--- config.mk ---
export PLATFORM = asap7
export DESIGN_NAME = alu_ctrl_unit
export DESIGN_NICKNAME = d
export VERILOG_FILES = /design/src/rtl/alu_pkg.sv /design/src/rtl/alu_muldiv_seq.sv /design/src/rtl/alu_ctrl_unit.sv
export SDC_FILE = /design/constraint.sdc
export NUM_CORES = 1
export LEC_CHECK = 0
export BUFFER_PORTS_ARGS = -buffer_cell BUFx2_ASAP7_75t_R
export CAP_MARGIN = 20
export CORE_MARGIN = 1
export CORE_UTILIZATION = 30
export CORNER = BC
export DETAILED_ROUTE_END_ITERATION = 6
export SETUP_SLACK_MARGIN = 40.0
export SKIP_CTS_REPAIR_TIMING = 1
export SKIP_LAST_GASP = 1
export SLEW_MARGIN = 40
export SYNTH_ARGS = -nofsm -noshare
export SYNTH_HDL_FRONTEND = slang
export SYNTH_SLANG_ARGS = --single-unit
export TNS_END_PERCENT = 1
--- constraint.sdc ---
# times in ps, capacitances in fF
create_clock -name i_clk -period 430 [get_ports i_clk]
set_input_delay 0 -clock i_clk [delete_from_list [all_inputs] [get_ports i_clk]]
set_output_delay 0 -clock i_clk [all_outputs]
set_load 5 [all_outputs]
--- src/rtl/alu_pkg.sv ---
// Shared ALU control codes, R-type funct encodings and multiply/divide sequencer states.
// The divide encodings are only decoded when ALU_DIV_EN is defined.
package alu_pkg;

    typedef logic [3:0] ctrl_code_t;

    localparam ctrl_code_t CTRL_AND  = 4'd0;
    localparam ctrl_code_t CTRL_OR   = 4'd1;
    localparam ctrl_code_t CTRL_ADD  = 4'd2;
    localparam ctrl_code_t CTRL_NOP  = 4'd3;
    localparam ctrl_code_t CTRL_NOR  = 4'd4;
    localparam ctrl_code_t CTRL_XOR  = 4'd5;
    localparam ctrl_code_t CTRL_SUB  = 4'd6;
    localparam ctrl_code_t CTRL_SLT  = 4'd7;
    localparam ctrl_code_t CTRL_SLTU = 4'd8;
    localparam ctrl_code_t CTRL_SLL  = 4'd9;
    localparam ctrl_code_t CTRL_SRL  = 4'd10;
    localparam ctrl_code_t CTRL_SRA  = 4'd11;
    localparam ctrl_code_t CTRL_MFHI = 4'd12;
    localparam ctrl_code_t CTRL_MFLO = 4'd13;
    localparam ctrl_code_t CTRL_MDU  = 4'd14;

    localparam logic [1:0] OP_ADD   = 2'b00;
    localparam logic [1:0] OP_SUB   = 2'b01;
    localparam logic [1:0] OP_FUNCT = 2'b10;
    localparam logic [1:0] OP_NOP   = 2'b11;

    localparam logic [5:0] FN_SLL   = 6'b000000;
    localparam logic [5:0] FN_SRL   = 6'b000010;
    localparam logic [5:0] FN_SRA   = 6'b000011;
    localparam logic [5:0] FN_MFHI  = 6'b010000;
    localparam logic [5:0] FN_MFLO  = 6'b010010;
    localparam logic [5:0] FN_MULT  = 6'b011000;
    localparam logic [5:0] FN_MULTU = 6'b011001;
    localparam logic [5:0] FN_DIV   = 6'b011010;
    localparam logic [5:0] FN_DIVU  = 6'b011011;
    localparam logic [5:0] FN_ADD   = 6'b100000;
    localparam logic [5:0] FN_ADDU  = 6'b100001;
    localparam logic [5:0] FN_SUB   = 6'b100010;
    localparam logic [5:0] FN_SUBU  = 6'b100011;
    localparam logic [5:0] FN_AND   = 6'b100100;
    localparam logic [5:0] FN_OR    = 6'b100101;
    localparam logic [5:0] FN_XOR   = 6'b100110;
    localparam logic [5:0] FN_NOR   = 6'b100111;
    localparam logic [5:0] FN_SLT   = 6'b101010;
    localparam logic [5:0] FN_SLTU  = 6'b101011;

    localparam logic [1:0] ST_IDLE = 2'd0;
    localparam logic [1:0] ST_RUN  = 2'd1;
    localparam logic [1:0] ST_DONE = 2'd2;

endpackage

--- src/rtl/alu_muldiv_seq.sv ---
// Iterative one-bit-per-cycle multiply/divide sequencer writing the HI/LO registers.
// The restoring divider is only built when ALU_DIV_EN is defined.
module alu_muldiv_seq
    import alu_pkg::*;
#(
    parameter int WIDTH = 32
) (
    input  logic             clk,
    input  logic             rst,
    input  logic             start,
    input  logic             op_unsigned,
    input  logic             op_div,
    input  logic [WIDTH-1:0] opa,
    input  logic [WIDTH-1:0] opb,
    output logic             busy,
    output logic             done,
    output logic [WIDTH-1:0] hi,
    output logic [WIDTH-1:0] lo
);

    localparam int CNT_W = $clog2(WIDTH + 1);

    logic [1:0]         state;
    logic [CNT_W-1:0]   cnt;
    logic [WIDTH-1:0]   acc_hi;
    logic [WIDTH-1:0]   acc_lo;
    logic [WIDTH-1:0]   mag_b;
    logic               neg_res;
    logic [WIDTH:0]     mul_sum;
    logic [2*WIDTH-1:0] prod;
    logic [2*WIDTH-1:0] prod_fix;

    function automatic logic [WIDTH-1:0] magnitude(input logic [WIDTH-1:0] v, input logic is_signed);
        return (is_signed && v[WIDTH-1]) ? -v : v;
    endfunction

    assign busy = (state == ST_RUN);
    assign done = (state == ST_DONE);

    assign mul_sum  = {1'b0, acc_hi} + (acc_lo[0] ? {1'b0, mag_b} : '0);
    assign prod     = {acc_hi, acc_lo};
    assign prod_fix = neg_res ? -prod : prod;

`ifdef ALU_DIV_EN
    logic               is_div;
    logic               div_zero;
    logic               neg_rem;
    logic [WIDTH-1:0]   raw_a;
    logic [WIDTH:0]     div_shift;
    logic [WIDTH-1:0]   div_diff;
    logic               div_ge;
    logic [WIDTH-1:0]   quo_fix;
    logic [WIDTH-1:0]   rem_fix;

    // Remainder is kept below the divisor, so the trial difference always fits WIDTH bits.
    assign div_shift = {acc_hi, acc_lo[WIDTH-1]};
    assign div_ge    = (div_shift >= {1'b0, mag_b});
    assign div_diff  = div_shift[WIDTH-1:0] - mag_b;
    assign quo_fix   = neg_res ? -acc_lo : acc_lo;
    assign rem_fix   = neg_rem ? -acc_hi : acc_hi;
`else
    logic unused_div;
    assign unused_div = op_div;
`endif

    always_ff @(posedge clk) begin
        if (state == ST_IDLE && start) begin
            acc_hi  <= '0;
            acc_lo  <= magnitude(opa, ~op_unsigned);
            mag_b   <= magnitude(opb, ~op_unsigned);
            neg_res <= ~op_unsigned & (opa[WIDTH-1] ^ opb[WIDTH-1]);
`ifdef ALU_DIV_EN
            is_div   <= op_div;
            div_zero <= (opb == '0);
            neg_rem  <= ~op_unsigned & opa[WIDTH-1];
            raw_a    <= opa;
`endif
        end else if (state == ST_RUN && cnt != CNT_W'(WIDTH)) begin
`ifdef ALU_DIV_EN
            if (is_div) begin
                acc_hi <= div_ge ? div_diff : div_shift[WIDTH-1:0];
                acc_lo <= {acc_lo[WIDTH-2:0], div_ge};
            end else
`endif
            begin
                acc_hi <= mul_sum[WIDTH:1];
                acc_lo <= {mul_sum[0], acc_lo[WIDTH-1:1]};
            end
        end
    end

    // The extra RUN cycle after the last iteration applies sign correction on the DONE write.
    always_ff @(posedge clk or posedge rst) begin
        if (rst) begin
            state <= ST_IDLE;
            cnt   <= '0;
            hi    <= '0;
            lo    <= '0;
        end else begin
            case (state)
                ST_IDLE: begin
                    if (start) begin
                        state <= ST_RUN;
                        cnt   <= '0;
                    end
                end
                ST_RUN: begin
                    if (cnt == CNT_W'(WIDTH)) begin
                        state <= ST_DONE;
`ifdef ALU_DIV_EN
                        if (is_div) begin
                            if (div_zero) begin
                                hi <= raw_a;
                                lo <= '1;
                            end else begin
                                hi <= rem_fix;
                                lo <= quo_fix;
                            end
                        end else
`endif
                        begin
                            hi <= prod_fix[2*WIDTH-1:WIDTH];
                            lo <= prod_fix[WIDTH-1:0];
                        end
                    end else begin
                        cnt <= cnt + CNT_W'(1);
                    end
                end
                ST_DONE: state <= ST_IDLE;
                default: state <= ST_IDLE;
            endcase
        end
    end

endmodule

--- src/rtl/alu_ctrl_unit.sv ---
// ALU control decoder with an iterative multiply/divide unit and HI/LO registers.
// Define ALU_DIV_EN to decode DIV/DIVU and build the divider.
module alu_ctrl_unit
    import alu_pkg::*;
#(
    parameter int WIDTH  = 32,
    parameter int CTRL_W = 4
) (
    input  logic              i_clk,
    input  logic              i_rst,
    input  logic [1:0]        i_aluop,
    input  logic [5:0]        i_funct,
    input  logic              i_start,
    input  logic [WIDTH-1:0]  i_opa,
    input  logic [WIDTH-1:0]  i_opb,
    output logic [CTRL_W-1:0] o_aluctrl,
    output logic              o_busy,
    output logic              o_done,
    output logic [WIDTH-1:0]  o_hi,
    output logic [WIDTH-1:0]  o_lo
);

    ctrl_code_t funct_code;
    ctrl_code_t code;
    logic       launch;

    always_comb begin
        funct_code = CTRL_NOP;
        case (i_funct)
            FN_ADD, FN_ADDU:   funct_code = CTRL_ADD;
            FN_SUB, FN_SUBU:   funct_code = CTRL_SUB;
            FN_AND:            funct_code = CTRL_AND;
            FN_OR:             funct_code = CTRL_OR;
            FN_XOR:            funct_code = CTRL_XOR;
            FN_NOR:            funct_code = CTRL_NOR;
            FN_SLT:            funct_code = CTRL_SLT;
            FN_SLTU:           funct_code = CTRL_SLTU;
            FN_SLL:            funct_code = CTRL_SLL;
            FN_SRL:            funct_code = CTRL_SRL;
            FN_SRA:            funct_code = CTRL_SRA;
            FN_MFHI:           funct_code = CTRL_MFHI;
            FN_MFLO:           funct_code = CTRL_MFLO;
            FN_MULT, FN_MULTU: funct_code = CTRL_MDU;
`ifdef ALU_DIV_EN
            FN_DIV, FN_DIVU:   funct_code = CTRL_MDU;
`endif
            default:           funct_code = CTRL_NOP;
        endcase
    end

    always_comb begin
        code = CTRL_NOP;
        case (i_aluop)
            OP_ADD:   code = CTRL_ADD;
            OP_SUB:   code = CTRL_SUB;
            OP_FUNCT: code = funct_code;
            default:  code = CTRL_NOP;
        endcase
    end

    assign o_aluctrl = CTRL_W'(code);
    assign launch    = i_start && (i_aluop == OP_FUNCT) && (code == CTRL_MDU);

    alu_muldiv_seq #(
        .WIDTH(WIDTH)
    ) u_seq (
        .clk         (i_clk),
        .rst         (i_rst),
        .start       (launch),
        .op_unsigned (i_funct[0]),
        .op_div      (i_funct[1]),
        .opa         (i_opa),
        .opb         (i_opb),
        .busy        (o_busy),
        .done        (o_done),
        .hi          (o_hi),
        .lo          (o_lo)
    );

endmodule

==> impl_metrics.env, run 1 <==
export IMPL_fin_worst_skew_ps=6.74
export IMPL_placed_cells=1938
export IMPL_worst_pin_slew_ps=134
export IMPL_yosysTopAreaCellShare=0.144
export IMPL_drc=0
export IMPL_grtUsagem3=0.128
export IMPL_finalSetupTns_ps=0
export IMPL_synth_seq_area_share=0.283
export IMPL_crit_path_start_kind="flop"
export IMPL_hold_path_class="in2reg"
export IMPL_cts_buffer_depth=2
export IMPL_first_pass_iters=4
export IMPL_dp_hpwl_mm=3.73
export IMPL_io_pins=145
export IMPL_wl_per_cell_um=2.22
export IMPL_row_count=94
export IMPL_cp_max_fo=52
export IMPL_path_clk_slew_ps=11
export IMPL_total_power_w=0.00429
export IMPL_core_um2=648
export IMPL_final_max_slew_viol_count=0
export IMPL_fin_crit_sh=0.851
export IMPL_wl_m3_mm=2.16
export IMPL_drt_total_wl_mm=4.86
export IMPL_syn_area_um2=196
export IMPL_maxCapViolCount=0
export IMPL_post_route_util=0.361
export IMPL_die_h_um=27.6
export IMPL_grt_use_m2=0.194
export IMPL_critPathArrivalTime_ps=415
export IMPL_grt_busiest_layer="M2"
export IMPL_detail_route_antenna_nets=0
export IMPL_grt_pass1_wl_mm=7.12
export IMPL_crit_required_ps=479
export IMPL_grtUsageTotal=0.0732
export IMPL_synthTopCellsByArea="DFFHQNx1 14%, DFFASRHQNx1 14%, AO21x1 9.3%"
export IMPL_outcome="finished clean"
export IMPL_finalNonFillerCells=2186
export IMPL_grt_overflow=0
export IMPL_portBuffers=144
export IMPL_nets=2013
export IMPL_ys_warn_count=1
export IMPL_clkLatencyLatePin_ps=62
export IMPL_whs_ps=1.28
export IMPL_p_leak_nw=152
export IMPL_place_gp_congestion=0.587
export IMPL_setup_viol=0
export IMPL_wl_m2_mm=2.23
export IMPL_root_buffer="BUFx8"
export IMPL_grt_max_degree=76
export IMPL_ys_seq_elements=169
export IMPL_cts_buffers_inserted=17
export IMPL_grtUsagem4=0.0193
export IMPL_pwr_density_cell_nw_per_um2=18400
export IMPL_vias=15600
export IMPL_dieArea_um2=760
export IMPL_end_kind="flop"
export IMPL_hold_viol_final=0
export IMPL_antenna_cells=0
export IMPL_grt_pass1_vias=13000
export IMPL_cts_tree="done"
export IMPL_synth_top_area_cell="DFFHQNx1"
export IMPL_initial_core_util=0.303
export IMPL_max_slew_margin=0.582
export IMPL_clkSinkCount=169
export IMPL_synth_cell_types=37
export IMPL_max_vdd_ir_drop_uv=6320
export IMPL_syn_avg_cell_area_um2=0.123
export IMPL_synth_cells=1592
export IMPL_layout_drive_gt1_share=0.461
export IMPL_htreeDepth=4
export IMPL_area_growth_pct=19.1
export IMPL_timing_final_crit_period_ps=366
export IMPL_path_class="reg2reg"
export IMPL_wl_m4_um=356
export IMPL_drtIter0Drc=330
export IMPL_rsz0062_at_grt="false"
export IMPL_max_freq_mhz=2730
export IMPL_via_per_inst=7.12
export IMPL_die_w_um=27.6
[path summary, 6_finish.rpt]
check	endpoint	slack, ps	depth (start not counted)	from
worst max register to register	u_seq.acc_hi[25]	64	10	u_seq.acc_lo[0]
worst min-delay path	u_seq.acc_lo[31]	1	6	i_opa[30]
max in group asynchronous	u_seq.hi[15]	349	8	i_rst
worst min register to register	u_seq.lo[10]	49	2	u_seq.lo[10]
worst max-delay path	u_seq.acc_hi[25]	64	10	u_seq.acc_lo[0]
min in group asynchronous	u_seq.lo[6]	9	7	i_rst
[Yosys cell counts (all sizes together)]
cell type,instances
FA,1
AOI211,12
OA211,61
AO211,3
OR3,56
AOI22,5
AND4,36
OA22,8
AND5,15
OAI21,32
OR4,20
DFFASRHQN,72
DFFHQN,97
AO31,5
OR2,29
INV,133
OA21,89
AND2,102
OR5,7
XOR2,62
BUF,122
NAND2,106
NOR3,2
XNOR2,112
AO32,20
AO22,2
MAJ,12
OAI22,3
AOI21,9
AND3,68
AO221,8
NOR2,72
AO21,208
NAND3,2
TIEHI,1
[routing by layer]
| layer | share of wire | up-vias |
|---|---|---|
| M7 | 0 | - |
| M4 | 0.073 | 109 |
| M1 | - | 6085 |
| M6 | 0 | 0 |
| M2 | 0.46 | 8552 |
| M5 | 0.024 | 0 |
| M3 | 0.44 | 812 |
[logic make-up after synthesis]
family | share of synthesized area
and+or+nand+nor | 0.239
xor gates and xnor gates | 0.142
other | 0.000223
AOI/OAI and AO/OA | 0.251
DFF | 0.283
buffers and inverters | 0.0757
adders and majority gates | 0.00907
[cell type report]
cell class / count / area [µm²]
tap: 236 / 6.88
multi-input combinational: 1167 / 126
fill: 3200 / 415
clock inverter: 8 / 0.685
clock buffer: 24 / 7.54
timing repair buffer: 377 / 28.2
sequential: 169 / 55.6
tie: 72 / 3.15
inverter: 133 / 5.85
[power breakdown]
group          internal (W)  total, W  switching, W
combinational       0.00138   0.00241       0.00103
sequential         0.000747   0.00109      0.000339
clock              0.000518  0.000793      0.000275
[cell usage in the layout, fill, tap and decap left out, types with 7 or more instances in the layout]
cell           n
AND2x2       102
AND3x1        68
AND4x1        36
AND5x1        15
AO21x1       208
AO221x1        8
AO32x1        20
AOI211x1      12
AOI21x1        9
BUFx16f       17
BUFx2        360
BUFx3         13
DFFASRHQNx1   72
DFFHQNx1      95
INVx1        131
MAJx2         12
NAND2x1      105
NOR2x1        72
OA211x2       61
OA21x2        89
OA22x2         8
OAI21x1       32
OR2x2         29
OR3x1         56
OR4x1         19
OR5x1          7
TIEHIx1       72
XNOR2x2      112
XOR2x2        62
[per-stage QoR]
step,setup slack (ps),cell area (µm²)
floorplan,43.9,199
global placement,53.6,209
detailed placement,50.0,209
CTS,52.4,218
global route,66.5,234
finish,64.0,234
[registers in the layout, indices dropped and copies added, names as in the netlist]
signal,count
u_seq.lo,32
u_seq.acc_hi,32
u_seq.acc_lo,32
u_seq.mag_b,32
u_seq.neg_res,1
u_seq.hi,32
u_seq.state,2
u_seq.cnt,6
[worst max-delay path, stage by stage (launching register included)]
cell and delay [ps]:
DFFHQNx2 43, BUFx6f 21, BUFx16f 25, INVx2 40, OA211x2 45, OR3x1 27, AO21x1 25, AND4x1 20
AO221x1 24, XOR2x2 24, OA211x2 18
No activity file was read; power rests on OpenSTA's default activity.
==> run 2, diff against run 1 <==
Settings changed: CTS_BUF_LIST set to BUFx16f_ASAP7_75t_R.
==> impl_metrics.env, run 2 (synthesized netlist as in run 1, its figures left out) <==
export IMPL_htreeDepth=4
export IMPL_grt_pass1_wl_mm=7.13
export IMPL_post_route_util=0.351
export IMPL_crit_top_cell="OA211x2"
export IMPL_critPathArrivalTime_ps=423
export IMPL_drc=0
export IMPL_row_count=94
export IMPL_wl_m2_mm=2.22
export IMPL_fin_crit_sh=0.896
export IMPL_p_clk_frac=0.175
export IMPL_cts_buffers_inserted=17
export IMPL_wl_m3_mm=2.13
export IMPL_seq_power_share=0.259
export IMPL_portBuffers=144
export IMPL_max_slew_margin=0.576
export IMPL_worst_pin_slew_ps=136
export IMPL_fillers=3183
export IMPL_r2r_cells=10
export IMPL_max_freq_mhz=2600
export IMPL_antenna_cells=0
export IMPL_grt_overflow=0
export IMPL_layout_common_cells="287 x BUFx2, 208 x AO21x1, 133 x INVx1"
export IMPL_max_vdd_ir_drop_uv=6680
export IMPL_grt_max_degree=76
export IMPL_multi_input_comb_area_um2=126
export IMPL_pre_cts_ws_ps=50.0
export IMPL_crit_path_start_kind="flop"
export IMPL_detail_route_antenna_nets=0
export IMPL_hold_path_class="in2async"
export IMPL_intPower_w=0.00256
export IMPL_cts_tree="done"
export IMPL_setup_viol=0
export IMPL_first_pass_iters=4
export IMPL_via_per_inst=7.26
export IMPL_regToRegEndpoint="u_seq.acc_hi[25]"
export IMPL_clkLatencyLatePin_ps=56
export IMPL_swShare=0.391
export IMPL_whs_ps=-0.852
export IMPL_end_kind="flop"
export IMPL_pwr_density_cell_nw_per_um2=18400
export IMPL_p_comb_frac=0.567
export IMPL_nets=1941
export IMPL_critical_path_top_delay_family="compound AO/OA/AOI/OAI gates"
export IMPL_dp_hpwl_mm=3.73
export IMPL_root_buffer="BUFx16f"
export IMPL_cts_buffer_depth=2
export IMPL_drt_total_wl_mm=4.83
export IMPL_initial_core_util=0.303
export IMPL_dieArea_um2=760
export IMPL_worstSetupEndpoint="u_seq.acc_hi[25]"
export IMPL_area_growth_pct=16.1
export IMPL_crit_required_ps=468
export IMPL_grt_pass1_vias=13000
export IMPL_regArea_um2=55.6
export IMPL_timing_final_crit_period_ps=385
export IMPL_wl_m4_um=357
export IMPL_io_pins=145
export IMPL_slowest_delay_ps=58
export IMPL_worstReg2RegStart="u_seq.acc_lo[0]"
export IMPL_grtUsageTotal=0.0734
export IMPL_die_h_um=27.6
export IMPL_path_clk_slew_ps=11
export IMPL_crit_slowest_cell="INVx1"
export IMPL_maxCapViolCount=0
export IMPL_die_w_um=27.6
export IMPL_place_gp_congestion=0.587
export IMPL_worstSetupStartpoint="u_seq.acc_lo[0]"
export IMPL_worst_slack_ps=44.9
export IMPL_core_um2=648
export IMPL_layout_drive_gt1_share=0.439
export IMPL_cp_max_fo=52
export IMPL_path_cells="BUFx6f > BUFx16f > INVx1 > OA211x2 > OR3x1 > AO21x1 > AND4x1 > AO221x1 > XOR2x2 > OA211x2"
export IMPL_wl_per_cell_um=2.28
export IMPL_rsz0062_at_grt="false"
export IMPL_hold_viol_final=1
export IMPL_violations="negative hold slack"
export IMPL_fin_worst_skew_ps=13.3
export IMPL_timing_reg2reg_setup_slack_ps=45
export IMPL_clkSinkCount=169
export IMPL_drtIter0Drc=379
export IMPL_p_leak_nw=148
export IMPL_total_power_w=0.00420
export IMPL_routed_top_layer="M5"
export IMPL_vias=15300
export IMPL_switchingPower_w=0.00164
export IMPL_critPathBufInv=3
export IMPL_finalSetupTns_ps=0
export IMPL_outcome="finished, violations left"
export IMPL_critical_path_cell_count=10
export IMPL_final_common_cell="BUFx2"
export IMPL_final_max_slew_viol_count=0
export IMPL_path_class="reg2reg"
[run 2: cell type report]
class,count,share of cell area
Clock inverter,11,0.00371
Timing Repair Buffer,305,0.101
Multi-Input combinational cell,1167,0.552
Clock buffer,21,0.0296
Inverter,133,0.0256
Tie cell,72,0.0138
Sequential cell,169,0.244
Tap cell,236,0.0302
[run 2: routing by layer]
layer / GRT usage / up-vias
M1: - / 5941
M2: 0.194 / 8478
M3: 0.128 / 815
M4: 0.0194 / 114
M5: 0.0194 / 0
M6: 0 / 0
M7: 0 / -
[run 2: power by group through the flow]
| stage | Clock [W] | Sequential, W | Combinational (W) |
|---|---|---|---|
| final | 0.000734 | 0.00109 | 0.00238 |
| after global routing | 0.000762 | 0.00110 | 0.00247 |
| after CTS | 0.000742 | 0.00108 | 0.00233 |
| after detailed placement | 0 | 0.00109 | 0.00232 |
| after global placement | 0 | 0.00109 | 0.00231 |
| after floorplan | 0 | 0.000864 | 0.00235 |
[run 2: worst min path at each step]
stage,endpoint,cells past startpoint
final,u_seq.lo[19],4
after global routing,u_seq.acc_lo[5],4
after detailed placement,u_seq.mag_b[0],2
after global placement,u_seq.mag_b[0],2
after CTS,u_seq.mag_b[14],4
after floorplan,u_seq.mag_b[0],1
[run 2: worst min-delay path: cells and delay by family]
| family | cells | cell delay [ps] |
|---|---|---|
| buffers and inverters | 4 | 75 |
[run 2: metrics by stage]
step                std cells  instance area [µm²]
finish                   2114                  228
floorplan                1663                  199
global placement         1938                  209
detailed placement       1938                  209
global route             2114                  228
CTS                      1970                  217
==> run 3, diff against run 2 <==
Settings changed: REMOVE_ABC_BUFFERS set to 1.
==> impl_metrics.env, run 3 (synthesized netlist as in run 1, its figures left out) <==
export IMPL_grt_pass1_wl_mm=7.38
export IMPL_area_growth_pct=15.8
export IMPL_detail_route_antenna_nets=0
export IMPL_drc=0
export IMPL_multi_input_comb_area_um2=126
export IMPL_maxCapViolCount=0
export IMPL_cts_tree="done"
export IMPL_path_class="reg2reg"
export IMPL_layout_common_cells="283 x BUFx2, 208 x AO21x1, 135 x INVx1"
export IMPL_via_per_inst=7.35
export IMPL_drt_total_wl_mm=5.03
export IMPL_crit_required_ps=474
export IMPL_violations="negative hold slack"
export IMPL_p_leak_nw=147
export IMPL_max_slew_margin=0.421
export IMPL_first_pass_iters=4
export IMPL_fillers=3147
export IMPL_max_vdd_ir_drop_uv=6050
export IMPL_post_route_util=0.350
export IMPL_fin_crit_sh=0.806
export IMPL_pwr_density_cell_nw_per_um2=18200
export IMPL_initial_core_util=0.303
export IMPL_antenna_cells=0
export IMPL_path_clk_slew_ps=13
export IMPL_cts_buffer_depth=2
export IMPL_path_cells="BUFx3 > NOR2x1 > XNOR2x2 > AO32x1 > AO21x1 > AO22x1 > AO221x1 > OR3x1 > AO32x1"
export IMPL_crit_path_start_kind="flop"
export IMPL_row_count=94
export IMPL_worst_slack_ps=83.3
export IMPL_grt_max_degree=73
export IMPL_root_buffer="BUFx16f"
export IMPL_slowest_delay_ps=49
export IMPL_clkSinkCount=169
export IMPL_wl_per_cell_um=2.38
export IMPL_setup_viol=0
export IMPL_clkLatencyLatePin_ps=50
export IMPL_rsz0062_at_grt="false"
export IMPL_hold_path_class="in2reg"
export IMPL_final_max_slew_viol_count=0
export IMPL_portBuffers=144
export IMPL_cp_max_fo=42
export IMPL_layout_drive_gt1_share=0.437
export IMPL_regArea_um2=55.6
export IMPL_htreeDepth=4
export IMPL_outcome="finished, violations left"
export IMPL_end_kind="flop"
export IMPL_drtIter0Drc=330
export IMPL_grt_pass1_vias=13300
export IMPL_die_w_um=27.6
export IMPL_vias=15500
export IMPL_place_gp_congestion=0.593
export IMPL_die_h_um=27.6
export IMPL_fin_worst_skew_ps=5.95
export IMPL_crit_slowest_cell="DFFHQNx2"
export IMPL_max_freq_mhz=2880
export IMPL_hold_viol_final=1
export IMPL_core_um2=648
export IMPL_crit_top_cell="AO32x1"
export IMPL_total_power_w=0.00413
export IMPL_worst_pin_slew_ps=185
export IMPL_pre_cts_ws_ps=95.3
export IMPL_dp_hpwl_mm=3.76
export IMPL_grt_overflow=0
export IMPL_timing_final_crit_period_ps=347
export IMPL_dieArea_um2=760
export IMPL_critPathArrivalTime_ps=390
export IMPL_whs_ps=-0.894
export IMPL_grtUsageTotal=0.0766
export IMPL_io_pins=145
export IMPL_cts_buffers_inserted=17
export IMPL_final_common_cell="BUFx2"
export IMPL_nets=1939
[run 3: path summary, 6_finish.rpt]
path,from,endpoint,slack [ps],depth (start not counted)
max,u_seq.acc_lo[0],u_seq.acc_hi[30],83,9
min,i_opa[0],u_seq.acc_lo[0],-0.9,4
max reg2reg,u_seq.acc_lo[0],u_seq.acc_hi[30],83,9
min reg2reg,u_seq.lo[1],u_seq.lo[1],48,2
max in group asynchronous,i_rst,u_seq.lo[29],380,7
min in group asynchronous,i_rst,u_seq.hi[3],3,6
[run 3: metal layers]
| metal | track usage | up-vias | routed length [µm] |
|---|---|---|---|
| M1 | - | 5937 | - |
| M2 | 0.183 | 8592 | 2050 |
| M3 | 0.149 | 875 | 2420 |
| M4 | 0.0245 | 120 | 451 |
| M5 | 0.0187 | 0 | 105 |
| M6 | 0 | 0 | 0 |
| M7 | 0 | - | 0 |
[run 3: metrics by stage]
step	TNS (ps)	area (µm²)	std cells	hold slack, ps
detailed placement	0	209	1939	21.8
finish	0	227	2112	-0.894
global route	0	227	2112	0.950
global placement	0	209	1939	21.3
CTS	0	216	1971	-34.8
floorplan	-3869	190	1541	3.59
[run 3: area by class of cell]
class / instances / area share
Multi-Input combinational cell: 1167 / 0.554
Timing Repair Buffer: 303 / 0.101
Tie cell: 72 / 0.0139
Sequential cell: 169 / 0.245
Inverter: 133 / 0.0257
Tap cell: 236 / 0.0303
Clock buffer: 17 / 0.0240
Clock inverter: 15 / 0.00636
[run 3: report_power, final]
group,internal [W],switching [W]
Combinational,0.00135,0.00103
Clock,0.000381,0.000282
Sequential,0.000748,0.000333
[run 3: critical path: cells and delay by family (launching register included)]
family	cells	cell delay (ps)
AOI/OAI and AO/OA	5	126
xor gates and xnor gates	1	33
buffers and inverters	1	30
DFF	1	49
and+or+nand+nor	2	48
